## src/rtl/ram_bist_pkg.sv

```systemverilog
// Shared types and per-element constants for the 64x8 RAM March BIST.
package ram_bist_pkg;

  typedef enum logic [2:0] {
    IDLE = 3'd0,
    M0   = 3'd1,
    M1   = 3'd2,
    M2   = 3'd3,
    M3   = 3'd4,
    DONE = 3'd5
  } state_e;

  typedef enum logic {
    RD = 1'b0,
    WR = 1'b1
  } phase_e;

  localparam logic [7:0] DEFAULT_PATTERN = 8'h55;

  typedef struct packed {
    logic down;    // 1 = address runs high to low
    logic rd_inv;  // expected read background is ~P
    logic wr_inv;  // write background is ~P
  } elem_t;

  function automatic elem_t elem_cfg(input state_e st);
    elem_t cfg;
    case (st)
      M0:      cfg = '{down: 1'b0, rd_inv: 1'b0, wr_inv: 1'b0};
      M1:      cfg = '{down: 1'b0, rd_inv: 1'b0, wr_inv: 1'b1};
      M2:      cfg = '{down: 1'b1, rd_inv: 1'b1, wr_inv: 1'b0};
      M3:      cfg = '{down: 1'b1, rd_inv: 1'b0, wr_inv: 1'b0};
      default: cfg = '{down: 1'b0, rd_inv: 1'b0, wr_inv: 1'b0};
    endcase
    return cfg;
  endfunction

endpackage

```

## src/rtl/ram_bist_addr_ctr.sv

```systemverilog
// Loadable up/down address counter; last flags the final address of the current direction.
module ram_bist_addr_ctr #(
  parameter int ADDR_W = 6
) (
  input  logic              clk,
  input  logic              rst_n,
  input  logic              load,
  input  logic              load_down,
  input  logic              step,
  input  logic              down,
  output logic [ADDR_W-1:0] addr,
  output logic              last
);

  localparam logic [ADDR_W-1:0] ONE = {{(ADDR_W-1){1'b0}}, 1'b1};

  logic [ADDR_W-1:0] addr_r;

  // Load the first address of the next element, otherwise step in the current direction
  always_ff @(posedge clk or negedge rst_n) begin
    if (!rst_n) begin
      addr_r <= '0;
    end else if (load) begin
      addr_r <= load_down ? {ADDR_W{1'b1}} : {ADDR_W{1'b0}};
    end else if (step) begin
      addr_r <= down ? (addr_r - ONE) : (addr_r + ONE);
    end else begin
      addr_r <= addr_r;
    end
  end

  assign addr = addr_r;
  assign last = down ? (addr_r == {ADDR_W{1'b0}}) : (addr_r == {ADDR_W{1'b1}});

endmodule

```

## src/rtl/ram_march_bist.sv

```systemverilog
// March BIST initiator for a 64x8 async-read RAM: w(P)^, r(P)w(~P)^, r(~P)w(P)v, r(P)v.
module ram_march_bist
  import ram_bist_pkg::*;
#(
  parameter int                ADDR_W  = 6,
  parameter int                DATA_W  = 8,
  parameter logic [DATA_W-1:0] PATTERN = DEFAULT_PATTERN
) (
  input  logic              clk,
  input  logic              rst_n,
  input  logic              start,
  input  logic [DATA_W-1:0] ram_data_out,
  output logic [DATA_W-1:0] ram_data_in,
  output logic [ADDR_W-1:0] ram_addr,
  output logic              ram_mode,
  output logic              busy,
  output logic              done,
  output logic              pass,
  output logic [ADDR_W-1:0] fail_addr,
  output logic [DATA_W-1:0] fail_data
);

  state_e            state_r, state_s;
  phase_e            phase_r, phase_s;
  logic              pass_r, pass_s;
  logic [ADDR_W-1:0] fail_addr_r, fail_addr_s;
  logic [DATA_W-1:0] fail_data_r, fail_data_s;

  logic              ctr_load_s, ctr_load_down_s, ctr_step_s;
  logic [ADDR_W-1:0] addr_s;
  logic              last_s;

  elem_t             cfg_s;
  logic              busy_s, rd_cycle_s, mismatch_s;
  logic [DATA_W-1:0] exp_s, wr_s;

  assign cfg_s      = elem_cfg(state_r);
  assign busy_s     = (state_r == M0) || (state_r == M1) || (state_r == M2) || (state_r == M3);
  assign exp_s      = cfg_s.rd_inv ? ~PATTERN : PATTERN;
  assign wr_s       = cfg_s.wr_inv ? ~PATTERN : PATTERN;
  assign rd_cycle_s = busy_s && (phase_r == RD);
  // Same-cycle compare: the RAM read is asynchronous, no pipeline stage
  assign mismatch_s = rd_cycle_s && (ram_data_out != exp_s);

  ram_bist_addr_ctr #(.ADDR_W(ADDR_W)) u_addr_ctr (
    .clk       (clk),
    .rst_n     (rst_n),
    .load      (ctr_load_s),
    .load_down (ctr_load_down_s),
    .step      (ctr_step_s),
    .down      (cfg_s.down),
    .addr      (addr_s),
    .last      (last_s)
  );

  // FSM state, phase and failure capture registers
  always_ff @(posedge clk or negedge rst_n) begin
    if (!rst_n) begin
      state_r     <= IDLE;
      phase_r     <= RD;
      pass_r      <= 1'b0;
      fail_addr_r <= '0;
      fail_data_r <= '0;
    end else begin
      state_r     <= state_s;
      phase_r     <= phase_s;
      pass_r      <= pass_s;
      fail_addr_r <= fail_addr_s;
      fail_data_r <= fail_data_s;
    end
  end

  // Next-state, counter control and failure capture
  always_comb begin
    state_s         = state_r;
    phase_s         = phase_r;
    pass_s          = pass_r;
    fail_addr_s     = fail_addr_r;
    fail_data_s     = fail_data_r;
    ctr_load_s      = 1'b0;
    ctr_load_down_s = 1'b0;
    ctr_step_s      = 1'b0;
    case (state_r)
      IDLE, DONE: begin
        if (start) begin
          state_s     = M0;
          phase_s     = WR;
          pass_s      = 1'b0;
          fail_addr_s = '0;
          fail_data_s = '0;
          ctr_load_s  = 1'b1;
        end else begin
          phase_s = RD;
        end
      end
      M0: begin
        if (last_s) begin
          state_s    = M1;
          phase_s    = RD;
          ctr_load_s = 1'b1;
        end else begin
          ctr_step_s = 1'b1;
        end
      end
      M1, M2: begin
        if (phase_r == RD) begin
          if (mismatch_s) begin
            // Abandon the element here; the pending write never happens
            state_s     = DONE;
            pass_s      = 1'b0;
            fail_addr_s = addr_s;
            fail_data_s = ram_data_out;
          end else begin
            phase_s = WR;
          end
        end else begin
          phase_s = RD;
          if (last_s) begin
            state_s         = (state_r == M1) ? M2 : M3;
            ctr_load_s      = 1'b1;
            ctr_load_down_s = 1'b1;
          end else begin
            ctr_step_s = 1'b1;
          end
        end
      end
      M3: begin
        if (mismatch_s) begin
          state_s     = DONE;
          pass_s      = 1'b0;
          fail_addr_s = addr_s;
          fail_data_s = ram_data_out;
        end else if (last_s) begin
          state_s = DONE;
          pass_s  = 1'b1;
        end else begin
          ctr_step_s = 1'b1;
        end
      end
      default: begin
        state_s = IDLE;
        phase_s = RD;
      end
    endcase
  end

  assign busy        = busy_s;
  assign done        = (state_r == DONE);
  assign pass        = pass_r;
  assign fail_addr   = fail_addr_r;
  assign fail_data   = fail_data_r;
  assign ram_mode    = busy_s && (phase_r == WR);
  assign ram_addr    = busy_s ? addr_s : '0;
  assign ram_data_in = ram_mode ? wr_s : '0;

endmodule
```

## config.mk

```make
export PLATFORM = asap7
export DESIGN_NAME = ram_march_bist
export DESIGN_NICKNAME = d
export VERILOG_FILES = /design/src/rtl/ram_bist_pkg.sv /design/src/rtl/ram_bist_addr_ctr.sv /design/src/rtl/ram_march_bist.sv
export SDC_FILE = /design/constraint.sdc
export NUM_CORES = 1
export LEC_CHECK = 0
export BUFFER_PORTS_ARGS = -buffer_cell BUFx2_ASAP7_75t_R
export CORE_MARGIN = 1
export CORE_UTILIZATION = 55
export CORNER = BC
export DETAILED_ROUTE_END_ITERATION = 12
export PLACE_DENSITY = 0.9
export SLEW_MARGIN = 20
export SYNTH_ARGS = -nofsm -noshare
export SYNTH_HDL_FRONTEND = slang
export SYNTH_SLANG_ARGS = --single-unit
```

## constraint.sdc

```tcl
# times in ps, capacitances in fF
create_clock -name clk -period 297 [get_ports clk]
set_clock_uncertainty 10 [all_clocks]
set_input_delay 29.7 -clock clk [delete_from_list [all_inputs] [get_ports clk]]
set_output_delay 29.7 -clock clk [all_outputs]
set_load 5 [all_outputs]
```

==> summary.md, run 1 <==
| Metric | Value |
|---|---|
| Routed WL | 490 microns |
| Fin crit period | between 200 and 300 ps |
| Skew-Pair Late Insertion Delay | between 30 and 40 ps |
| Crit-path max cell delay | 70 ps |
| Commonest non-fill, non-tap cells in the layout | BUFx2, INVx1, DFFASRHQNx1, TIEHIx1, AO21x1 |
| Status | finished clean |
| DRT Pass-1 Iters | 3 |
| Antenna Nets Post-Route | 0 |
| VDD IR max | 6840 uV |
| Initial detailed-routing violation count | between 40 and 50 |
| Top_reg_cell synth | DFFASRHQNx1 |
| Post-synthesis xor/xnor area fraction | 0.0454 |
| Post-DP Area | slightly below 30 sq um |
| Worst setup EP type | register |
| Most common cell after layout, fill and taps aside | BUFx2 |
| Synth top area cells | DFFASRHQNx1, AO21x1, AND3x1, INVx1, OR3x1 |
| CTS Buffer Depth | 2 |
| Seq/Total Area, Yosys | 0.379 |
| Critical path class | reg -> reg |
| Worst Path Buf+Inv | 0 |
| CTS tree | built |
| Area Growth Syn to Fin | 20.2% |
| Boundary Pins | 43 |
| Filler Cells Inserted | between 200 and 250 |
| Relative slew slack | 0.741 |
| Crit Path Max Fanout | 9 |
| M3 WL | 239 microns |
| Area share of fa/ha/maj cells after synthesis | 0.00815 |
| Crit start category | register |
| CP delay by family, top | simple AND/OR/NAND/NOR gates |
| CP max-delay cell | DFFASRHQNx1 |
| Highest routing layer actually used | M5 |
| WL M2 | roughly 170 microns |
| DR DRC count | 0 |
| Vias per inst | about 6.5 |
| Vias post-DR | 1,975 |
| Worst hold path type | in -> async |
| PwrDens | 29,000 nW/um^2 |
| Syn avg cell area | between 0.1 and 0.15 sq um |
| Max cap viols | 0 |
| Total grt overflow | 0 |
| Final Cell Area | approximately 30 sq um |
| Ys Warns | 1 |
| First-pass GRT wire length | 805 microns |
| Fmax | ~3.6 GHz |
| Die width | a little under 9 microns |
| DR WL M4 | about 67 microns |
| Cell chosen for the clock root | BUFx2 |
| Fin nets | roughly 270 |
| Clock-pin slew on the worst setup and hold paths | about 31 ps |
| Yosys top cell by area | DFFASRHQNx1 |
| Core Area | approximately 43 sq um |
| Mapped Area | about 25 sq um |
| Synth Instances | between 150 and 200 |
| PortBufs | 42 |
| Die ar. | around 76 sq um |
| Leakage | about 16 nW |
| Share of the synthesized area in the top cell type | 0.379 |
| Setup TNS | 0 ps |
| Largest family of logic cells by synthesized area | simple AND/OR/NAND/NOR gates |
| Final-report hold violation count | 0 |
| Post-CTS Resized | 0 |
| Rows | 24 |
| Routed wire length per instance | 1.61 microns |
| Die height | about 8.7 microns |
| Worst EP arrival | ~300 ps |
| Proportion of layout cells with a drive suffix above 1 | 0.344 |
| Inserted Clock Buffers | 3 |
| Ant diodes | 0 |
| Final period utilization | 0.944 |
| Async SR Flop Fraction | 1.00 |
| Number of global-route vias before repair | 1,850 |
| Finish-stage setup viols | 0 |
| Clock sink total | 25 |
| CP Cell Sequence | OR3x2, OR3x1, AND4x1, AO21x1, NAND2x1, OA21x2 |
| Complex-gate fraction of the synthesized area | 0.199 |
| Htree depth | 1 |
| Post-CTS Setup Inserts | 0 |
| Simple-Gate Fraction of Synth Area | 0.252 |
| Library cells used by synthesis | 36 |
| Worst-Margin Slew | between 80 and 90 ps |
| Initial Utilization | 0.577 |
| Seq cells post-synth | 25 |
| Tot GR Track Use | 0.0796 |
| Post-CTS Hold Fix Bufs | 1 |
| Gpl congestion | ~0.49 |
| Largest net degree at the start of global routing | 26 |
| Critical path required time | 314 ps |
| Max-slew violation count | 0 |
| HPWL Detailed | a little under 400 microns |
| RSZ-0062 raised after global routing | false |
[report_power, final]
group / leakage [nW] / internal (mW) / total [mW] / switching (mW)
Sequential: 2.65 / 0.137 / 0.167 / 0.0301
Clock: 0.359 / 0.0368 / 0.0752 / 0.0385
Combinational: 12.9 / 0.268 / 0.631 / 0.363
Total: 15.9 / 0.442 / 0.873 / 0.431
[cells in the mapped netlist, types with 2 or more instances]
cell and instances:
XNOR2x2 5, INVx3 2, AO221x1 4, AOI21x1 2
AND4x1 6, AND3x1 16, OAI21x1 2, OR3x1 12
BUFx2 9, NAND2x1 6, INVx1 31, AO21x1 24
OA211x2 3, AO21x2 3, AND5x1 3, OA21x2 6
BUFx6f 4, AND2x2 9, OR4x1 3, NOR3x1 2
OR2x2 4, DFFASRHQNx1 25
[sequential cells by signal, summed over array words and instances, names as in the netlist]
name and flops:
state_r 3, fail_addr 6, fail_data 8, phase_r 1, u_addr_ctr.addr 6, pass 1
[logic make-up after synthesis]
family	Yosys count
AND/OR/NAND/NOR	66
buffers and inverters	48
AO/OA/AOI/OAI	47
flip-flops	25
XOR/XNOR	7
adder cells (fa/ha/maj)	1
other	1
[routing by layer]
| layer | vias to the layer above | global-route usage |
|---|---|---|
| M1 | 753 | - |
| M5 | 0 | 0.0208 |
| M2 | 1061 | 0.181 |
| M7 | - | 0 |
| M6 | 0 | 0 |
| M3 | 143 | 0.162 |
| M4 | 18 | 0.0241 |
[metrics by stage]
stage	power [mW]	hold slack [ps]	setup WS, ps	cells	util
floorplan	0.750	2.80	51.7	219	-
global placement	0.791	28.1	26.6	299	0.681
detailed placement	0.799	28.2	22.4	299	0.681
global route	0.904	0.642	7.97	304	0.694
CTS	0.873	1.39	18.5	304	0.694
finish	0.873	0.856	16.5	304	0.694
[path summary, 6_finish.rpt]
path	cells after the start	to	slack, ps	start
worst min register to register	1	fail_addr[4]$_DFFE_PN0P_	29	fail_addr[4]$_DFFE_PN0P_
worst max register to register	6	state_r[1]$_DFFE_PN0P_	16	state_r[1]$_DFFE_PN0P_
worst max-delay path	6	state_r[1]$_DFFE_PN0P_	16	state_r[1]$_DFFE_PN0P_
max in group asynchronous	2	u_addr_ctr.addr[0]$_DFFE_PN0P_	255	rst_n
worst min-delay path	2	fail_data[5]$_DFFE_PN0P_	0.9	rst_n
min in group clk	3	fail_data[7]$_DFFE_PN0P_	2	ram_data_out[7]
[layout make-up]
| class | instances | area [sq um] | area share |
|---|---|---|---|
| clock buffer | 4 | 0.452 | 0.0150 |
| inverter | 34 | 1.56 | 0.0518 |
| multi-input combinational | 121 | 12.6 | 0.420 |
| tap | 48 | 1.40 | 0.0465 |
| sequential | 25 | 9.48 | 0.315 |
| tie | 25 | 1.09 | 0.0363 |
| timing repair buffer | 47 | 3.48 | 0.116 |
Note: power is estimated with default switching activity, not from simulation.
==> run 2: changes to the inputs <==
ABC_AREA = 1   (was not set)
CAP_MARGIN = 15   (was not set)
CORE_UTILIZATION = 58   (was 55)
PLACE_DENSITY = 0.92   (was 0.9)
SETUP_SLACK_MARGIN = 40.0   (was not set)
==> run 2 against run 1 <==
Compared with the run above:
- the run now ends with hold timing unresolved
- non-clock buffer count is 23 higher
- die area up 21%
- critical path depth up 6
- combinational power increased by 93%
- sequential power rose by 35%
- critical endpoint is now u_addr_ctr.addr[5]$_DFFE_PN0P_
- setup slack better by 25 ps
- cell area rose by 37%
- via count is 28% higher
==> summary.md, run 2 <==
| Metric | Value |
|---|---|
| VDD IR max | 9050 uV (+32%) |
| Reg2reg path depth | 12 (+6) |
| Synth top area cells | DFFASRHQNx1, NAND2x1, OAI21x1, NOR2x1, AOI21x1 |
| Ys Warns | 1 (unchanged) |
| Die height | 9.62 microns (+10%) |
| Critical path class | reg -> reg |
| Final period utilization | 0.859 (-0.0857) |
| Worst EP arrival | 272 ps (-26 ps) |
| Area Growth Syn to Fin | 22.9% |
| Worst hold path type | in -> async |
| Initial detailed-routing violation count | 28 (-33%) |
| PortBufs | 42 (unchanged) |
| First-pass GRT wire length | 1070 microns (+33%) |
| Rows | 27 (+13%) |
| Boundary Pins | 43 (unchanged) |
| Fin nets | 385 (+43%) |
| Share of the synthesized area in the top cell type | 0.282 (-0.0971) |
| Clock sink total | 25 (unchanged) |
| Crit Path Max Fanout | 7 (-2) |
| Cell chosen for the clock root | BUFx2 |
| Failing checks | hold timing |
| Antenna Nets Post-Route | 0 (unchanged) |
| Status | finished, violations left |
| Htree depth | 1 (unchanged) |
| Relative slew slack | 0.745 (+0.00437) |
| CTS Buffer Depth | 2 (unchanged) |
| Core Area | 55.1 sq um (+27%) |
| Library cells used by synthesis | 25 (-31%) |
| Die width | 9.62 microns (+10%) |
| Commonest non-fill, non-tap cells in the layout | NAND2x1, BUFx2, INVx1 |
| Tot GR Track Use | 0.0916 (+0.0120) |
| Vias post-DR | 2,522 (+28%) |
| Max cap viols | 0 (unchanged) |
| Hold WS | -0.873 ps (-1.73 ps) |
| Inserted Clock Buffers | 3 (unchanged) |
| Clock-pin slew on the worst setup and hold paths | 36 ps (+5 ps) |
| Mapped Area | 33.7 sq um (+34%) |
| Worst R2R Start | state_r[1]$_DFFE_PN0P_ |
| Skew-Pair Late Insertion Delay | 39 ps (+3 ps) |
| Leakage | 23.2 nW (+46%) |
| Async SR Flop Fraction | 1.00 (unchanged) |
| Die ar. | 92.5 sq um (+21%) |
| Final-report hold violation count | 1 (+1) |
| Finish-stage setup viols | 0 (unchanged) |
| Gpl congestion | 0.545 (+11%) |
| HPWL Detailed | 506 microns (+31%) |
| Initial Utilization | 0.611 (+0.0339) |
| Vias per inst | 5.92 (-8.9%) |
| Syn avg cell area | 0.116 sq um (-9.6%) |
| Yosys top cell by area | DFFASRHQNx1 |
| Proportion of layout cells with a drive suffix above 1 | 0.323 (-0.0212) |
| Critical path startpoint | state_r[1]$_DFFE_PN0P_ |
| Fin crit period | 255 ps (-25.5 ps) |
| Largest net degree at the start of global routing | 26 (unchanged) |
| RSZ-0062 raised after global routing | true |
| Routed wire length per instance | 1.55 microns (-3.7%) |
| Total grt overflow | 0 (unchanged) |
| Setup crit end | u_addr_ctr.addr[5]$_DFFE_PN0P_ |
| DRT Pass-1 Iters | 3 (unchanged) |
| Crit Reg-Reg Endpoint | u_addr_ctr.addr[5]$_DFFE_PN0P_ |
| Worst setup EP type | register |
| Seq/Total Area, Yosys | 0.282 (-0.0971) |
| DR DRC count | 0 (unchanged) |
| Top-count cell post-synth | NAND2x1 |
| Max-slew violation count | 0 (unchanged) |
| Largest register FFs | 8 (unchanged) |
| Worst-Margin Slew | 81.6 ps (-1.40 ps) |
| Synth cell count leaders | NAND2x1, INVx1, NOR2x1, OAI21x1, DFFASRHQNx1 |
| Design Power | 1.53 mW (+75%) |
| CTS tree | built |
| Synth Instances | 290 (+49%) |
| Seq cells post-synth | 25 (unchanged) |
| Routed WL | 661 microns (+35%) |
| Ant diodes | 0 (unchanged) |
| Filler Cells Inserted | 270 (+17%) |
| Setup TNS | 0 ps (unchanged) |
| Top_reg_cell synth | DFFASRHQNx1 |
| Crit start category | register |
| Number of global-route vias before repair | 2,350 (+27%) |
| Most common cell after layout, fill and taps aside | NAND2x1 |
| PwrDens | 36,900 nW/um^2 (+27%) |
| R2R Setup Slk | 42 ps (+25 ps) |
| Critical path required time | 314 ps (about the same) |
| Fmax | 3.92 GHz (+10%) |
run 2: cell count changes in the layout (fill, tap and decap cells not counted), sizes merged, moves of 12 or more:
| cell | delta |
|---|---|
| NAND2 | +63 |
| NOR2 | +33 |
| OR3 | -13 |
| INV | +12 |
| AO21 | -18 |
| BUF | +23 |
| AOI21 | +16 |
| OAI21 | +25 |
run 2: report_power, final:
group	leakage [nW]	internal [mW]	total, mW	switching (mW)
registers	2.72	0.174	0.226	0.0518
clock network	0.359	0.0368	0.0779	0.0411
logic	20.2	0.489	1.22	0.733
run 2: worst min path at each step:
| stage | from | end | cells after the start |
|---|---|---|---|
| finish | rst_n | u_addr_ctr.addr[5]$_DFFE_PN0P_ | 2 |
| global route | rst_n | u_addr_ctr.addr[5]$_DFFE_PN0P_ | 2 |
| CTS | rst_n | fail_data[4]$_DFFE_PN0P_ | 2 |
| detailed placement | rst_n | fail_data[4]$_DFFE_PN0P_ | 1 |
| global placement | rst_n | fail_data[3]$_DFFE_PN0P_ | 1 |
| floorplan | rst_n | fail_addr[0]$_DFFE_PN0P_ | 0 |
run 2: layer usage:
layer | vias up | GRT usage | part of all wire | wire length [microns]
M4 | 24 | 0.0192 | 0.10 | 68
M7 | - | 0 | 0 | 0
M6 | 0 | 0 | 0 | 0
M1 | 1016 | - | - | -
M5 | 0 | 0.0191 | 0.023 | 15
M3 | 155 | 0.199 | 0.53 | 352
M2 | 1327 | 0.204 | 0.34 | 225
run 2: layout make-up:
| class | instances | area [sq um] | area share |
|---|---|---|---|
| inverter | 46 | 2.13 | 0.0515 |
| timing repair buffer | 70 | 5.93 | 0.143 |
| multi-input combinational | 202 | 20.7 | 0.501 |
| tap | 54 | 1.57 | 0.0381 |
| tie | 25 | 1.09 | 0.0264 |
| clock buffer | 4 | 0.452 | 0.0109 |
| sequential | 25 | 9.48 | 0.229 |
run 2: cells by family (layout without fill, tap and decap cells):
logic type | count (synthesis) | count (layout) | share of synthesized area
XOR/XNOR | 5 | 5 | 0.0238
adder cells (fa/ha/maj) | 1 | 1 | 0.00606
flip-flops | 25 | 25 | 0.282
buffers and inverters | 62 | 120 | 0.104
AND/OR/NAND/NOR | 138 | 138 | 0.392
AO/OA/AOI/OAI | 58 | 58 | 0.191
other | 1 | 25 | 0.00130
run 2: what timing repair did:
action / CTS / global route
resized for setup: 5 / 7
hold buffers: 1 / 0
setup endpoints to repair: 32 / 32
setup buffers: 13 / 7
pin swaps: 5 / 9
endpoints found under the hold margin: 25 / 0
run 2: through the flow:
| stage | std cells | instance area [sq um] | setup slack, ps | utilization | hold WS [ps] |
|---|---|---|---|---|---|
| final | 426 | 41.4 | 42.0 | 0.751 | -0.873 |
| after global routing | 426 | 41.4 | 33.2 | 0.751 | -1.14 |
| after CTS | 419 | 40.6 | 40.4 | 0.736 | 0.879 |
| after detailed placement | 401 | 38.6 | 21.1 | 0.700 | 34.5 |
| after global placement | 401 | 38.6 | 27.4 | 0.700 | 34.2 |
| after floorplan | 314 | 34.7 | 41.4 | - | 2.80 |
run 2: worst max-delay path, stage by stage, from the launching register on:
cell         delay, ps
DFFASRHQNx1         63
BUFx3               23
AOI21x1             17
INVx2               12
NAND2x2             13
BUFx6f              16
XOR2x2              29
NOR2x1              11
AOI21x1             13
INVx1                9
NAND2x1              9
NAND2x1              8
AOI21x1              9
==> run 3: changes to the inputs <==
CAP_MARGIN = 30   (was 15)
HOLD_SLACK_MARGIN = 12.0   (was not set)
==> run 3 against run 2 <==
Compared with the run above:
- non-clock buffer count increased by 9
- sequential share of layout area decreased by 0.36 points
- clock-buffer cell count unchanged
- maximum frequency about the same
- cell area grew 1.6%
- critical endpoint unchanged
- global-route usage up 0.19 points
- setup slack gained 0.068 ps
- the flow now finishes without violations
==> summary.md, run 3 (same netlist as run 2, synthesis figures left out) <==
| Metric | Value |
|---|---|
| Stages on the worst setup path | 12 (unchanged) |
| Critical path startpoint | state_r[1]$_DFFE_PN0P_ |
| DR DRC count | 0 (unchanged) |
| CP most frequent cell | AOI21x1 |
| Total grt overflow | 0 (unchanged) |
| Htree depth | 1 (unchanged) |
| Setup crit end | u_addr_ctr.addr[5]$_DFFE_PN0P_ |
| Tot GR Track Use | 0.0936 (+0.00193) |
| Max-slew violation count | 0 (unchanged) |
| Fmax | 3.92 GHz (about the same) |
| CP Cell Sequence | BUFx3, AOI21x1, INVx2, NAND2x2, BUFx6f, XOR2x2, NOR2x1, AOI21x1, INVx1, NAND2x1, NAND2x1, AOI21x1 |
| Sw frac | 0.541 (about the same) |
| Worst-Margin Slew | 82.5 ps (+0.914 ps) |
| Finish-stage setup viols | 0 (unchanged) |
| Sequential power share | 0.148 (about the same) |
| CTS Buffer Depth | 2 (unchanged) |
| Filler Cells Inserted | 265 (-1.9%) |
| Largest register FFs | 8 (unchanged) |
| Worst hold path type | in -> async |
| PwrDens | 36,400 nW/um^2 (-1.3%) |
| Worst Path Buf+Inv | 4 (unchanged) |
| First-pass GRT wire length | 1100 microns (+2.1%) |
| Gpl congestion | 0.545 (unchanged) |
| Sw Pwr | 828 uW (+0.29%) |
| Worst EP arrival | 272 ps (about the same) |
| Cell chosen for the clock root | BUFx2 |
| Crit Path Max Fanout | 7 (unchanged) |
| Commonest non-fill, non-tap cells in the layout | NAND2x1, BUFx2, INVx1 |
| PortBufs | 42 (unchanged) |
| Inserted Clock Buffers | 3 (unchanged) |
| Crit-path max cell delay | 63 ps (about the same) |
| CP delay by family, top | flip-flops |
| Clock-pin slew on the worst setup and hold paths | 35 ps (about the same) |
| Core Area | 55.1 sq um (unchanged) |
| Final period utilization | 0.859 (about the same) |
| Status | finished clean |
| Crit start category | register |
| VDD IR max | 9020 uV (-0.32%) |
| Design Power | 1.53 mW (+0.29%) |
| CP max-delay cell | DFFASRHQNx1 |
| Die width | 9.62 microns (unchanged) |
| Die height | 9.62 microns (unchanged) |
| Fin crit period | 255 ps (-0.0682 ps) |
| Crit Reg-Reg Endpoint | u_addr_ctr.addr[5]$_DFFE_PN0P_ |
| Number of global-route vias before repair | 2,395 (+1.9%) |
| Fin nets | 394 (+2.3%) |
| Worst R2R Start | state_r[1]$_DFFE_PN0P_ |
| Largest net degree at the start of global routing | 26 (unchanged) |
| HPWL Detailed | 506 microns (unchanged) |
| Multi-input gate area | 20.7 sq um (unchanged) |
| Routed WL | 679 microns (+2.7%) |
| Boundary Pins | 43 (unchanged) |
| Antenna Nets Post-Route | 0 (unchanged) |
| R2R Setup Slk | 42 ps (about the same) |
| RSZ-0062 raised after global routing | true |
| Critical path class | reg -> reg |
| Initial detailed-routing violation count | 36 (+29%) |
| Ant diodes | 0 (unchanged) |
| Reg2reg path depth | 12 (unchanged) |
| Initial Utilization | 0.611 (unchanged) |
| Area Growth Syn to Fin | 24.8% |
| Routed wire length per instance | 1.56 microns (+0.60%) |
| Relative slew slack | 0.742 (-0.00285) |
| Final Core Density | 0.762 (+0.0119) |
| Skew-Pair Late Insertion Delay | 40 ps (about the same) |
| Max cap viols | 0 (unchanged) |
| Rows | 27 (unchanged) |
| DRT Pass-1 Iters | 3 (unchanged) |
| CTS tree | built |
| Register area | 9.48 sq um (unchanged) |
| Proportion of layout cells with a drive suffix above 1 | 0.339 (+0.0160) |
| Most common cell after layout, fill and taps aside | NAND2x1 |
| Comb power frac | 0.801 (about the same) |
| Die ar. | 92.5 sq um (unchanged) |
| Setup TNS | 0 ps (unchanged) |
| Critical path required time | 314 ps (about the same) |
| Clock sink total | 25 (unchanged) |
| Clock share of power | 0.051 (about the same) |
| Final-report hold violation count | 0 (-1) |
| Leakage | 23.6 nW (+1.7%) |
| Vias per inst | 5.95 (+0.46%) |
| Internal cell power | 701 uW (+0.28%) |
| Worst setup EP type | register |
| Vias post-DR | 2,587 (+2.6%) |
run 3: cell count changes in the layout (fill, tap and decap cells not counted), sizes merged:
cell  delta
BUF      +9
run 3: routing by layer:
layer  vias up  track usage  routed length [microns]
M1        1034            -                        -
M2        1372        0.209                      229
M3         157        0.205                      367
M4          24       0.0178                       67
M5           0       0.0191                       14
M6           0            0                        0
M7           -            0                        0
run 3: repair_timing:
| action | CTS | global route |
|---|---|---|
| gates cloned | 0 | 0 |
| pin swaps | 5 | 9 |
| endpoints found under the hold margin | 33 | 0 |
| setup buffers | 13 | 7 |
| hold buffers | 10 | 0 |
| endpoints found under the setup margin | 32 | 32 |
| gates resized for setup | 5 | 7 |
run 3: power by group through the flow:
stage / clock, mW / sequential [mW] / combinational, mW
finish: 0.0785 / 0.226 / 1.23
CTS: 0.0792 / 0.225 / 1.17
global route: 0.0822 / 0.228 / 1.27
detailed placement: 0 / 0.240 / 1.07
global placement: 0 / 0.240 / 1.06
floorplan: 0 / 0.203 / 0.991
run 3: worst min-delay path, delay by kind of cell:
kind / cells / cell delay [ps]
buf+inv: 3 / 60
run 3: how the worst min path moves through the flow:
stage | endpoint | slack [ps] | depth (start not counted)
global route | u_addr_ctr.addr[5]$_DFFE_PN0P_ | 11 | 3
detailed placement | fail_data[4]$_DFFE_PN0P_ | 35 | 1
floorplan | fail_addr[0]$_DFFE_PN0P_ | 3 | 0
finish | u_addr_ctr.addr[5]$_DFFE_PN0P_ | 10 | 3
global placement | fail_data[3]$_DFFE_PN0P_ | 34 | 1
CTS | fail_data[4]$_DFFE_PN0P_ | 12 | 3
run 3: stage by stage:
stage	cells	setup slack, ps	hold slack, ps	instance area (sq um)
after floorplan	314	41.4	2.80	34.7
after global placement	401	27.4	34.2	38.6
after detailed placement	401	21.1	34.5	38.6
after CTS	428	40.4	12.1	41.2
after global routing	435	33.2	10.7	42.0
final	435	42.0	10.2	42.0
run 3: layout make-up:
cell class	instances	area share
Multi-Input combinational cell	202	0.493
Sequential cell	25	0.226
Timing Repair Buffer	79	0.157
Inverter	46	0.0507
Tap cell	54	0.0375
Tie cell	25	0.0260
Clock buffer	4	0.0108
